`config.mk`:
```
export PLATFORM = ihp-sg13g2
export DESIGN_NAME = receiver_native
export DESIGN_NICKNAME = d
export VERILOG_FILES = /design/src/rtl/receiver_native.sv
export SDC_FILE = /design/constraint.sdc
export NUM_CORES = 1
export LEC_CHECK = 0
export BUFFER_PORTS_ARGS = -buffer_cell sg13g2_buf_2
export CAP_MARGIN = 20
export CORE_UTILIZATION = 55
export CTS_CLUSTER_SIZE = 7
export DETAILED_ROUTE_END_ITERATION = 16
export PLACE_DENSITY = 0.87
export SYNTH_ARGS = -nofsm -noshare
export SYNTH_HDL_FRONTEND = slang
export SYNTH_SLANG_ARGS = --single-unit
```
`constraint.sdc`:
```
create_clock -name clk -period 2.5 [get_ports clk]
set_clock_uncertainty 0.15 [all_clocks]
set_input_delay 0.25 -clock clk [delete_from_list [all_inputs] [get_ports clk]]
set_output_delay 0.25 -clock clk [all_outputs]
set_load 0.01 [all_outputs]
```
`src/rtl/receiver_native.sv`:
```
// receiver_native
//   UART receive path. Deserialises an 8N1-style asynchronous line (idle
//   high, LSB first) and pushes each good word into a downstream FIFO
//   through a native write interface.
//
//   Ports:
//     clk          system clock, rising edge
//     rst          synchronous active-low reset
//     din          asynchronous serial input
//     full         downstream FIFO full (looked at only in DONE)
//     dout         last good word, updated together with we
//     we           one-cycle write strobe per good word
//     framing_err  one-cycle pulse when the stop bit reads 0
//     overrun_err  one-cycle pulse when a good word is dropped on full
//     parity_err   one-cycle pulse on even-parity mismatch
//
//   Build option: define SIMPLE_UART_PARITY_EN to expect an even-parity
//   bit between the last data bit and the stop bit. Without it there is
//   no parity stage and parity_err is tied low.
module receiver_native #(
    parameter logic [31:0] CLOCK_FREQUENCY = 32'd100_000_000,
    parameter logic [31:0] BAUD_RATE       = 32'd115200,
    parameter logic [31:0] WORD_WIDTH      = 32'd8
) (
    input  logic                  clk,
    input  logic                  rst,
    input  logic                  din,
    input  logic                  full,
    output logic [WORD_WIDTH-1:0] dout,
    output logic                  we,
    output logic                  framing_err,
    output logic                  overrun_err,
    output logic                  parity_err
);

    localparam int unsigned CYCLES = CLOCK_FREQUENCY / BAUD_RATE;
    localparam int unsigned HALF   = CYCLES / 2;
    localparam int unsigned CNT_W  = (CYCLES > 1) ? $clog2(CYCLES) : 1;
    localparam int unsigned IDX_W  = (WORD_WIDTH > 1) ? $clog2(WORD_WIDTH) : 1;

    localparam logic [CNT_W-1:0] CNT_LAST = CNT_W'(CYCLES - 1);
    localparam logic [CNT_W-1:0] CNT_MID  = CNT_W'(HALF - 1);
    localparam logic [IDX_W-1:0] IDX_LAST = IDX_W'(WORD_WIDTH - 1);

    typedef enum logic [2:0] {
        S_IDLE,
        S_START,
        S_DATA,
        S_PARITY,
        S_STOP,
        S_BREAK,
        S_DONE
    } state_t;

    state_t                  state_q, state_d;
    logic [1:0]              sync_q, sync_d;
    logic [CNT_W-1:0]        cnt_q, cnt_d;
    logic [IDX_W-1:0]        idx_q, idx_d;
    logic [WORD_WIDTH-1:0]   shift_q, shift_d;
    logic [WORD_WIDTH-1:0]   dout_q, dout_d;
    logic                    we_q, we_d;
    logic                    ferr_q, ferr_d;
    logic                    oerr_q, oerr_d;
`ifdef SIMPLE_UART_PARITY_EN
    logic                    par_q, par_d;
    logic                    perr_q, perr_d;
`endif
    logic                    rx_s;
    logic                    bit_end;

    assign sync_d  = {sync_q[0], din};
    assign rx_s    = sync_q[1];
    assign bit_end = (cnt_q == CNT_LAST);

    // State register
    always_ff @(posedge clk) begin
        if (!rst) begin
            state_q <= S_IDLE;
            sync_q  <= '1;
            cnt_q   <= '0;
            idx_q   <= '0;
            shift_q <= '0;
            dout_q  <= '0;
            we_q    <= 1'b0;
            ferr_q  <= 1'b0;
            oerr_q  <= 1'b0;
`ifdef SIMPLE_UART_PARITY_EN
            par_q   <= 1'b0;
            perr_q  <= 1'b0;
`endif
        end else begin
            state_q <= state_d;
            sync_q  <= sync_d;
            cnt_q   <= cnt_d;
            idx_q   <= idx_d;
            shift_q <= shift_d;
            dout_q  <= dout_d;
            we_q    <= we_d;
            ferr_q  <= ferr_d;
            oerr_q  <= oerr_d;
`ifdef SIMPLE_UART_PARITY_EN
            par_q   <= par_d;
            perr_q  <= perr_d;
`endif
        end
    end

    // Next-state and datapath
    always_comb begin
        state_d = state_q;
        cnt_d   = cnt_q;
        idx_d   = idx_q;
        shift_d = shift_q;
`ifdef SIMPLE_UART_PARITY_EN
        par_d   = par_q;
`endif
        case (state_q)
            S_IDLE: begin
                cnt_d = '0;
                if (!rx_s) state_d = S_START;
            end
            S_START: begin
                // Re-check the line half a bit in; a high level means the
                // falling edge was a glitch and is silently dropped.
                if (cnt_q == CNT_MID) begin
                    cnt_d   = '0;
                    idx_d   = '0;
                    state_d = rx_s ? S_IDLE : S_DATA;
                end else begin
                    cnt_d = cnt_q + CNT_W'(1);
                end
            end
            S_DATA: begin
                if (bit_end) begin
                    cnt_d   = '0;
                    shift_d = {rx_s, shift_q[WORD_WIDTH-1:1]};
                    idx_d   = idx_q + IDX_W'(1);
                    if (idx_q == IDX_LAST) begin
`ifdef SIMPLE_UART_PARITY_EN
                        state_d = S_PARITY;
`else
                        state_d = S_STOP;
`endif
                    end
                end else begin
                    cnt_d = cnt_q + CNT_W'(1);
                end
            end
`ifdef SIMPLE_UART_PARITY_EN
            S_PARITY: begin
                if (bit_end) begin
                    cnt_d   = '0;
                    par_d   = rx_s;
                    state_d = S_STOP;
                end else begin
                    cnt_d = cnt_q + CNT_W'(1);
                end
            end
`endif
            S_STOP: begin
                if (bit_end) begin
                    cnt_d   = '0;
                    state_d = rx_s ? S_DONE : S_BREAK;
                end else begin
                    cnt_d = cnt_q + CNT_W'(1);
                end
            end
            // Hold here while the line stays low so a break condition
            // cannot be mistaken for a new start bit.
            S_BREAK: begin
                if (rx_s) state_d = S_IDLE;
            end
            S_DONE: begin
                state_d = S_IDLE;
            end
            default: begin
                state_d = S_IDLE;
            end
        endcase
    end

    // Outputs: status pulses are registered so dout and we change together
    always_comb begin
        we_d   = 1'b0;
        ferr_d = 1'b0;
        oerr_d = 1'b0;
        dout_d = dout_q;
`ifdef SIMPLE_UART_PARITY_EN
        perr_d = 1'b0;
`endif
        if (state_q == S_STOP && bit_end && !rx_s) begin
            ferr_d = 1'b1;
        end
        if (state_q == S_DONE) begin
`ifdef SIMPLE_UART_PARITY_EN
            if (^{shift_q, par_q}) begin
                perr_d = 1'b1;
            end else
`endif
            if (full) begin
                oerr_d = 1'b1;
            end else begin
                we_d   = 1'b1;
                dout_d = shift_q;
            end
        end
    end

    assign dout        = dout_q;
    assign we          = we_q;
    assign framing_err = ferr_q;
    assign overrun_err = oerr_q;
`ifdef SIMPLE_UART_PARITY_EN
    assign parity_err  = perr_q;
`else
    assign parity_err  = 1'b0;
`endif

endmodule
```
==> results.json, run 1 <==
{
  "post-cts-setup-buffers": 0,
  "track_usage_pct": 6.24,
  "first_iter_violations": 99,
  "cp_cell_sequence": "and2_2 > and4_2 > and4_1 > buf_1 > mux2_1 > and2_1",
  "seqCellArea_sq_um": 1810,
  "die_w_um": 114,
  "wl_per_cell_um": 19.4,
  "cts.path.max_buffers": 2,
  "grt_pass1_wl_um": 8740,
  "nets": 275,
  "leakage_nw": 142,
  "drt-pass1-iter-count": 4,
  "core.rowCount": 20,
  "syn_avg_cell_area_sq_um": 16.5,
  "hold_path.class": "in2reg",
  "dominantRegCellSynth": "dfrbpq_1",
  "cpPeakStageDelay_ps": 220,
  "multi_input_area_sq_um": 1450,
  "yosysWarnings": 1,
  "viasPerCell": 5.63,
  "wl_metal3_um": 2410,
  "synth_area_leaders": "dfrbpq_1 (53%), nand2_1 (7.6%), a21oi_1 (5.0%)",
  "numCtsBuffers": 9,
  "rsz0062_at_grt": "no",
  "drv_fanout": 0,
  "gp_congestion": 0.455,
  "antenna_left": 0,
  "p_per_area_nw_per_um2": 287,
  "synth_top_area_cell": "dfrbpq_1",
  "fin_crit_sh_pct": 60.7,
  "syn2layout_area_growth_pct": 14.6,
  "tightest_slew_ps": 453,
  "ys_types": 32,
  "peakVddDrop_uv": 2420,
  "clock-sinks": 37,
  "cts.root.buffer_cell": "buf_4",
  "nWellTaps": 0,
  "drive_gt1_share_pct": 10.3,
  "syn_inst": 209,
  "crit_slowest_cell": "dfrbpq_1",
  "maxSlewHeadroom_pct": 81.9,
  "synthTopCellsByCount": "dfrbpq_1 (37), nand2_1 (36), a21oi_1 (19)",
  "outcome": "finished, final reports clean",
  "cp_top_family": "simple AND/OR/NAND/NOR gates",
  "die_area_sq_um": 13000,
  "cts_resized": 0,
  "vias": 1531,
  "critical_path_class": "reg2reg",
  "metal2Wirelength_um": 2510,
  "synth_most_common_cell": "dfrbpq_1",
  "grt_pass1_vias": 1509,
  "route.metal4.wl_um": 312,
  "crit_required_ps": 2460,
  "critical_path.endpoint_type": "flop",
  "hold_violations": 0,
  "hold_buffers": 0,
  "fillers": 297,
  "grt_overflow_total": 0,
  "fmax_mhz": 659,
  "start_util_pct": 57.8,
  "antenna_found_initial": 0,
  "syn-cell-area_sq_um": 3440,
  "wl_um": 5270,
  "place_area_sq_um": 3790,
  "path_buf_inv": 1,
  "diodes": 0,
  "insertion_delay_ps": 220,
  "cap_violations": 0,
  "drc": 0,
  "core-area_sq_um": 5950,
  "die_h_um": 114,
  "setup_tns_ps": 0,
  "startpoint_type": "flop",
  "port-buffer-count": 14,
  "cp_max_fo": 8,
  "pin_count": 16,
  "slew_viol_final": 0,
  "ys_ff_latch": 37,
  "cts_tree": "built",
  "cts.clk_slew.worst_paths_ps": 40,
  "design_area_sq_um": 3940,
  "period_needed_ps": 1520,
  "setup_violations": 0,
  "htreeDepth": 3,
  "hpwl_um": 4020,
  "ys_seq_area_share_pct": 52.7,
  "cp_data_arrival_time_ps": 1480,
  "grt_max_degree": 9,
  "synth_top_area_share_pct": 52.7
}
## worst register-to-register path, delay by kind of cell (launching register included)
kind                   cells  stage delay (ps)
DFF                        1              220
muxes                      1              200
and+or+nand+nor            4              650
buffers and inverters      1              200
## registers in the layout, summed over array words and instances, names as in the netlist
| signal | cells |
|---|---|
| overrun_err | 1 |
| framing_err | 1 |
| dout | 8 |
| cnt_q | 10 |
| we | 1 |
| idx_q | 3 |
| state_q | 3 |
| shift_q | 8 |
| sync_q | 2 |
## through the flow
stage / power, mW / cells / utilization, % / setup slack, ps / hold slack, ps
5_1_grt: 1.17 / 272 / 66.2 / 875 / 33.4
3_5_place_dp: 0.873 / 260 / 63.7 / 1000 / 113
6_report: 1.13 / 272 / 66.2 / 982 / 39.5
4_1_cts: 1.14 / 272 / 66.2 / 984 / 30.6
2_1_floorplan: 0.863 / 245 / - / 1200 / 103
3_3_place_gp: 0.872 / 260 / 63.7 / 1030 / 104
## routing by layer
metal   share of wire (%)  GRT usage (%)
Metal4                5.9          0.333
Metal3                 46           10.1
Metal2                 48           15.2
Metal5               0.74              0
## final timing paths
path | startpoint | end | slack (ps) | cells past startpoint
worst max-delay path | cnt_q[1] | shift_q[7] | 980 | 6
worst min-delay path | din | sync_q[0] | 40 | 2
worst max register to register | cnt_q[1] | shift_q[7] | 980 | 6
worst min register to register | sync_q[0] | sync_q[1] | 120 | 1
## cells in the final DEF (no fill, tap or decap), types with 2 or more instances in the layout
cell / netlist / final
dfrbpq_1: 37 / 37
tiehi: 1 / 37
nand2_1: 36 / 36
a21oi_1: 19 / 19
nor2_1: 18 / 18
buf_2: 0 / 14
o21ai_1: 13 / 13
inv_1: 9 / 12
buf_1: 7 / 11
buf_4: 1 / 9
nand3_1: 8 / 8
nor3_1: 7 / 7
xnor2_1: 6 / 6
and2_1: 6 / 6
and4_1: 5 / 5
mux2_1: 5 / 5
nand4_1: 4 / 4
xor2_1: 4 / 4
nor2b_1: 3 / 3
nand2_2: 2 / 2
nand2b_1: 2 / 2
nor4_1: 2 / 2
a21o_1: 2 / 2
nand3b_1: 2 / 2
## where the power goes
group	internal (mW)	switching, mW	total, mW
clock network	0.135	0.131	0.266
logic	0.0178	0.0380	0.0559
registers	0.806	0.00476	0.811
## final cells by class
| type | instances | area share (%) |
|---|---|---|
| Clock buffer | 9 | 3.31 |
| Timing Repair Buffer | 25 | 5.25 |
| Sequential cell | 37 | 46.0 |
| Clock inverter | 3 | 0.414 |
| Tie cell | 38 | 7.00 |
| Inverter | 9 | 1.24 |
| Multi-Input combinational cell | 151 | 36.8 |
## logic make-up (layout without fill, tap and decap cells)
logic type,Yosys count,after routing,synth area share [%]
DFF,37,37,52.7
other,2,38,0.422
muxes,5,5,2.64
and+or+nand+nor,100,100,25.4
xor gates and xnor gates,10,10,4.22
buffers and inverters,19,46,4.70
AOI/OAI and AO/OA,36,36,9.92
No activity file was read; power rests on OpenSTA's default activity.
==> inputs of run 2 (changes only) <==
--- a/config.mk
+++ b/config.mk
@@ -7,10 +7,10 @@
 export LEC_CHECK = 0
 export BUFFER_PORTS_ARGS = -buffer_cell sg13g2_buf_2
 export CAP_MARGIN = 20
-export CORE_UTILIZATION = 55
+export CORE_UTILIZATION = 53
 export CTS_CLUSTER_SIZE = 7
 export DETAILED_ROUTE_END_ITERATION = 16
-export PLACE_DENSITY = 0.87
+export PLACE_DENSITY = 0.88
 export SYNTH_ARGS = -nofsm -noshare
 export SYNTH_HDL_FRONTEND = slang
 export SYNTH_SLANG_ARGS = --single-unit
==> constraint.sdc (replaced) <==
create_clock -name clk -period 1.38 [get_ports clk]
set_clock_uncertainty 0.15 [all_clocks]
set_input_delay 0.138 -clock clk [delete_from_list [all_inputs] [get_ports clk]]
set_output_delay 0.138 -clock clk [all_outputs]
set_load 0.01 [all_outputs]
==> results.json, run 2 (synthesis results as in run 1) <==
{
  "outcome": "finished, final reports clean",
  "hpwl_um": 4240,
  "wl_per_cell_um": 19.3,
  "startpoint_type": "flop",
  "pin_count": 16,
  "maxSlewHeadroom_pct": 92.0,
  "viasPerCell": 5.48,
  "track_usage_pct": 6.22,
  "cts_tree": "built",
  "cts.root.buffer_cell": "buf_4",
  "wl_metal3_um": 2480,
  "grt_overflow_total": 0,
  "setup_violations": 0,
  "critical_path_class": "reg2reg",
  "wl_um": 5640,
  "fmax_mhz": 756,
  "layout_common_cells": "dfrbpq_1 (37), tiehi (37), nand2_1 (36)",
  "leakage_nw": 141,
  "cp_max_fo": 4,
  "insertion_delay_ps": 220,
  "slew_viol_final": 0,
  "grt_pass1_wl_um": 9450,
  "die_area_sq_um": 13400,
  "htreeDepth": 3,
  "die_w_um": 116,
  "gp_congestion": 0.455,
  "drv_fanout": 0,
  "peakVddDrop_uv": 3430,
  "numCtsBuffers": 9,
  "drt-pass1-iter-count": 4,
  "cpPeakStageDelay_ps": 200,
  "syn2layout_area_growth_pct": 20.0,
  "hold_path.class": "in2reg",
  "diodes": 0,
  "first_iter_violations": 131,
  "crit_slowest_cell": "and4_2",
  "cap_violations": 0,
  "nWellTaps": 0,
  "place_inst": 271,
  "clock-sinks": 37,
  "grt_pass1_vias": 1609,
  "core.rowCount": 20,
  "nets": 295,
  "seqCellArea_sq_um": 1810,
  "place_area_sq_um": 3880,
  "critical_path.endpoint_type": "flop",
  "antenna_found_initial": 0,
  "route.metal4.wl_um": 177,
  "fillers": 285,
  "largest_register_ffs": 10,
  "top_register": "cnt_q",
  "grt_max_degree": 9,
  "top_layer": "Metal4",
  "setup_tns_ps": 0,
  "metal2Wirelength_um": 2980,
  "cp_data_arrival_time_ps": 1280,
  "design_area_sq_um": 4130,
  "cts.clk_slew.worst_paths_ps": 40,
  "fin_crit_sh_pct": 95.8,
  "cts.path.max_buffers": 2,
  "start_util_pct": 56.7,
  "p_per_area_nw_per_um2": 504,
  "antenna_left": 0,
  "period_needed_ps": 1320,
  "drc": 0,
  "tightest_slew_ps": 200,
  "power.total_mw": 2.08,
  "core-area_sq_um": 6060,
  "cp_cell_sequence": "and2_2 > and4_2 > nand2_2 > a221oi_1 > buf_2 > mux2_1",
  "port-buffer-count": 14,
  "die_h_um": 116,
  "hold_violations": 0,
  "vias": 1600,
  "crit_required_ps": 1340,
  "multi_input_area_sq_um": 1450,
  "instances_no_fill": 292,
  "drive_gt1_share_pct": 13.7
}
-- run 2: changes by cell type in the layout (fill, tap and decap cells not counted) --
cell and change:
and4_1 -1, and4_2 +1, buf_1 +7, buf_2 +11
dlygate4sd3_1 +2
-- run 2: what timing repair did --
action | 4_1_cts | 5_1_grt
pin swaps | 1 | 6
resized for setup | 0 | 5
hold buffers | 2 | 0
endpoints found under the hold margin | 2 | 0
setup endpoints to repair | 3 | 21
setup buffers | 1 | 6
-- run 2: critical path: cells and delay by family (launching register included) --
kind                   cells  cell delay, ps
multiplexers               1             160
flip-flops                 1             190
AND/OR/NAND/NOR            3             380
buffers and inverters      1             150
AO/OA/AOI/OAI              1             170
-- run 2: power by group --
group          total (mW)  internal [mW]  switching (mW)
combinational       0.127         0.0478          0.0787
clock               0.488          0.245           0.242
sequential           1.47           1.46         0.00712
total                2.08           1.75           0.328
-- run 2: final timing paths --
path	from	to	slack, ps	cells past startpoint
min reg2reg	sync_q[0]	sync_q[1]	120	1
max	cnt_q[0]	state_q[2]	60	6
min	full	we	80	4
max reg2reg	cnt_q[0]	state_q[2]	60	6
-- run 2: area by class of cell --
class | instances | share of cell area (%)
Clock buffer | 9 | 3.17
Timing Repair Buffer | 45 | 9.45
Multi-Input combinational cell | 151 | 35.2
Tie cell | 38 | 6.68
Inverter | 9 | 1.19
Sequential cell | 37 | 43.9
Clock inverter | 3 | 0.396
-- run 2: metal layers --
metal   vias to the layer above  track usage [%]
Metal1                      862                -
Metal2                      690             15.5
Metal3                       48             10.0
Metal4                        0           0.0700
Metal5                        -                0
-- run 2: metrics by stage --
step / setup slack [ps] / hold slack (ps) / util, %
global placement: 54.4 / 105 / 64.0
finish: 58.1 / 82.3 / 68.1
global route: -21.6 / 86.1 / 68.1
CTS: 31.3 / 1.41 / 67.2
floorplan: 83.7 / 84.8 / -
detailed placement: -4.13 / 111 / 64.0
==> inputs of run 3 (changes only) <==
--- a/config.mk
+++ b/config.mk
@@ -7,6 +7,7 @@
 export LEC_CHECK = 0
 export BUFFER_PORTS_ARGS = -buffer_cell sg13g2_buf_2
 export CAP_MARGIN = 20
+export CORE_MARGIN = 20
 export CORE_UTILIZATION = 53
 export CTS_CLUSTER_SIZE = 7
 export DETAILED_ROUTE_END_ITERATION = 16
==> results.json, run 3 (synthesis results as in run 1) <==
{
  "critical_path_class": "reg2reg",
  "pin_count": 16,
  "period_needed_ps": 1320,
  "crit_required_ps": 1330,
  "design_area_sq_um": 4090,
  "cts.root.buffer_cell": "buf_4",
  "cp_top_family": "simple AND/OR/NAND/NOR gates",
  "grt_pass1_wl_um": 8990,
  "cap_violations": 0,
  "wl_um": 5550,
  "holdPathStages": 3,
  "cts_tree": "built",
  "fin_util_pct": 67.4,
  "grt_pass1_vias": 1546,
  "grt_overflow_total": 0,
  "leakage_nw": 142,
  "die_h_um": 121,
  "drt-pass1-iter-count": 4,
  "maxSlewHeadroom_pct": 91.6,
  "peakVddDrop_uv": 7820,
  "drv_fanout": 0,
  "fmax_mhz": 756,
  "largest_register_ffs": 10,
  "p_per_area_nw_per_um2": 506,
  "fin_ws_ps": 56.8,
  "tightest_slew_ps": 212,
  "core-area_sq_um": 6060,
  "nWellTaps": 0,
  "numCtsBuffers": 9,
  "die_area_sq_um": 14500,
  "rr_worst_depth": 6,
  "syn2layout_area_growth_pct": 18.8,
  "fin_crit_sh_pct": 95.9,
  "slew_viol_final": 0,
  "layout_common_cells": "dfrbpq_1 (37), tiehi (37), nand2_1 (36)",
  "port-buffer-count": 14,
  "start_util_pct": 56.7,
  "diodes": 0,
  "grt_max_degree": 9,
  "cts.clk_slew.worst_paths_ps": 40,
  "hold_violations": 0,
  "cpPeakStageDelay_ps": 240,
  "place_ws_ps": 5.32,
  "drive_gt1_share_pct": 11.8,
  "setup_tns_ps": 0,
  "cp_cell_sequence": "and2_2 > and4_2 > and4_2 > buf_4 > nand2_1 > a21oi_1",
  "cp_data_arrival_time_ps": 1270,
  "insertion_delay_ps": 220,
  "startpoint_type": "flop",
  "instances_no_fill": 287,
  "wl_per_cell_um": 19.3,
  "track_usage_pct": 5.64,
  "place_inst": 271,
  "r2r-end": "shift_q[0]",
  "hold_path.class": "in2reg",
  "viasPerCell": 5.45,
  "path_buf_inv": 1,
  "place_area_sq_um": 3870,
  "cp_common_cell": "and4_2",
  "setup_violations": 0,
  "hp-start": "full",
  "top_register": "cnt_q",
  "die_w_um": 121,
  "antenna_found_initial": 0,
  "antenna_left": 0,
  "crit_slowest_cell": "and4_2",
  "gp_congestion": 0.473,
  "holdPathEnd": "we",
  "reg2reg_slack_ps": 60,
  "outcome": "finished, final reports clean",
  "cp_max_fo": 7,
  "drc": 0,
  "vias": 1563,
  "nets": 290,
  "hpwl_um": 4250,
  "clock-sinks": 37,
  "core.rowCount": 20,
  "reg2reg_from": "cnt_q[1]",
  "htreeDepth": 3,
  "first_iter_violations": 66,
  "cts.path.max_buffers": 2,
  "critical_path.endpoint_type": "flop"
}
## run 3: worst reg2reg max path, stage delays in order, from the launching register on
cell and delay, ps:
dfrbpq_1 180, and2_2 120, and4_2 220, and4_2 240
buf_4 140, nand2_1 60, a21oi_1 70
## run 3: worst max-delay path by stage
stage | from | endpoint | cells after the start
3_5_place_dp | cnt_q[1] | shift_q[2] | 6
5_1_grt | cnt_q[1] | shift_q[0] | 6
4_1_cts | cnt_q[1] | shift_q[0] | 6
6_report | cnt_q[1] | shift_q[0] | 6
2_1_floorplan | cnt_q[1] | state_q[2] | 5
3_3_place_gp | cnt_q[1] | state_q[1] | 5
## run 3: through the flow
step / total power [mW] / hold slack (ps)
2_1_floorplan: 1.56 / 84.8
3_3_place_gp: 1.59 / 107
3_5_place_dp: 1.59 / 112
4_1_cts: 2.08 / 3.81
5_1_grt: 2.14 / 1.23
6_report: 2.07 / 8.18
## run 3: final cells by class
cell class / instances / area, sq um
clock buffers: 9 / 131
clock inverters: 3 / 16.3
fillers: 293 / 1970
inverters: 9 / 49.0
multi-input cells: 151 / 1460
flip-flops and latches: 37 / 1810
tie cells: 38 / 276
repair buffers: 40 / 345
## run 3: routing by layer
layer,GRT usage [%],wire length [um],up-vias
Metal1,-,-,848
Metal3,8.24,2320,34
Metal5,0,7,-
Metal4,0,181,2
Metal2,15.2,3050,679
## run 3: what timing repair did
item | CTS | global route
setup buffers | 1 | 1
cloned | 0 | 0
hold buffers | 2 | 0
setup endpoints to repair | 7 | 7
hold endpoints to repair | 2 | 0
pin swaps | 1 | 2
gates resized for setup | 1 | 4
## run 3: power by group
part	total, mW	internal (mW)	switching, mW
logic	0.120	0.0465	0.0738
clock network	0.482	0.245	0.237
registers	1.47	1.46	0.00665
total	2.07	1.75	0.317
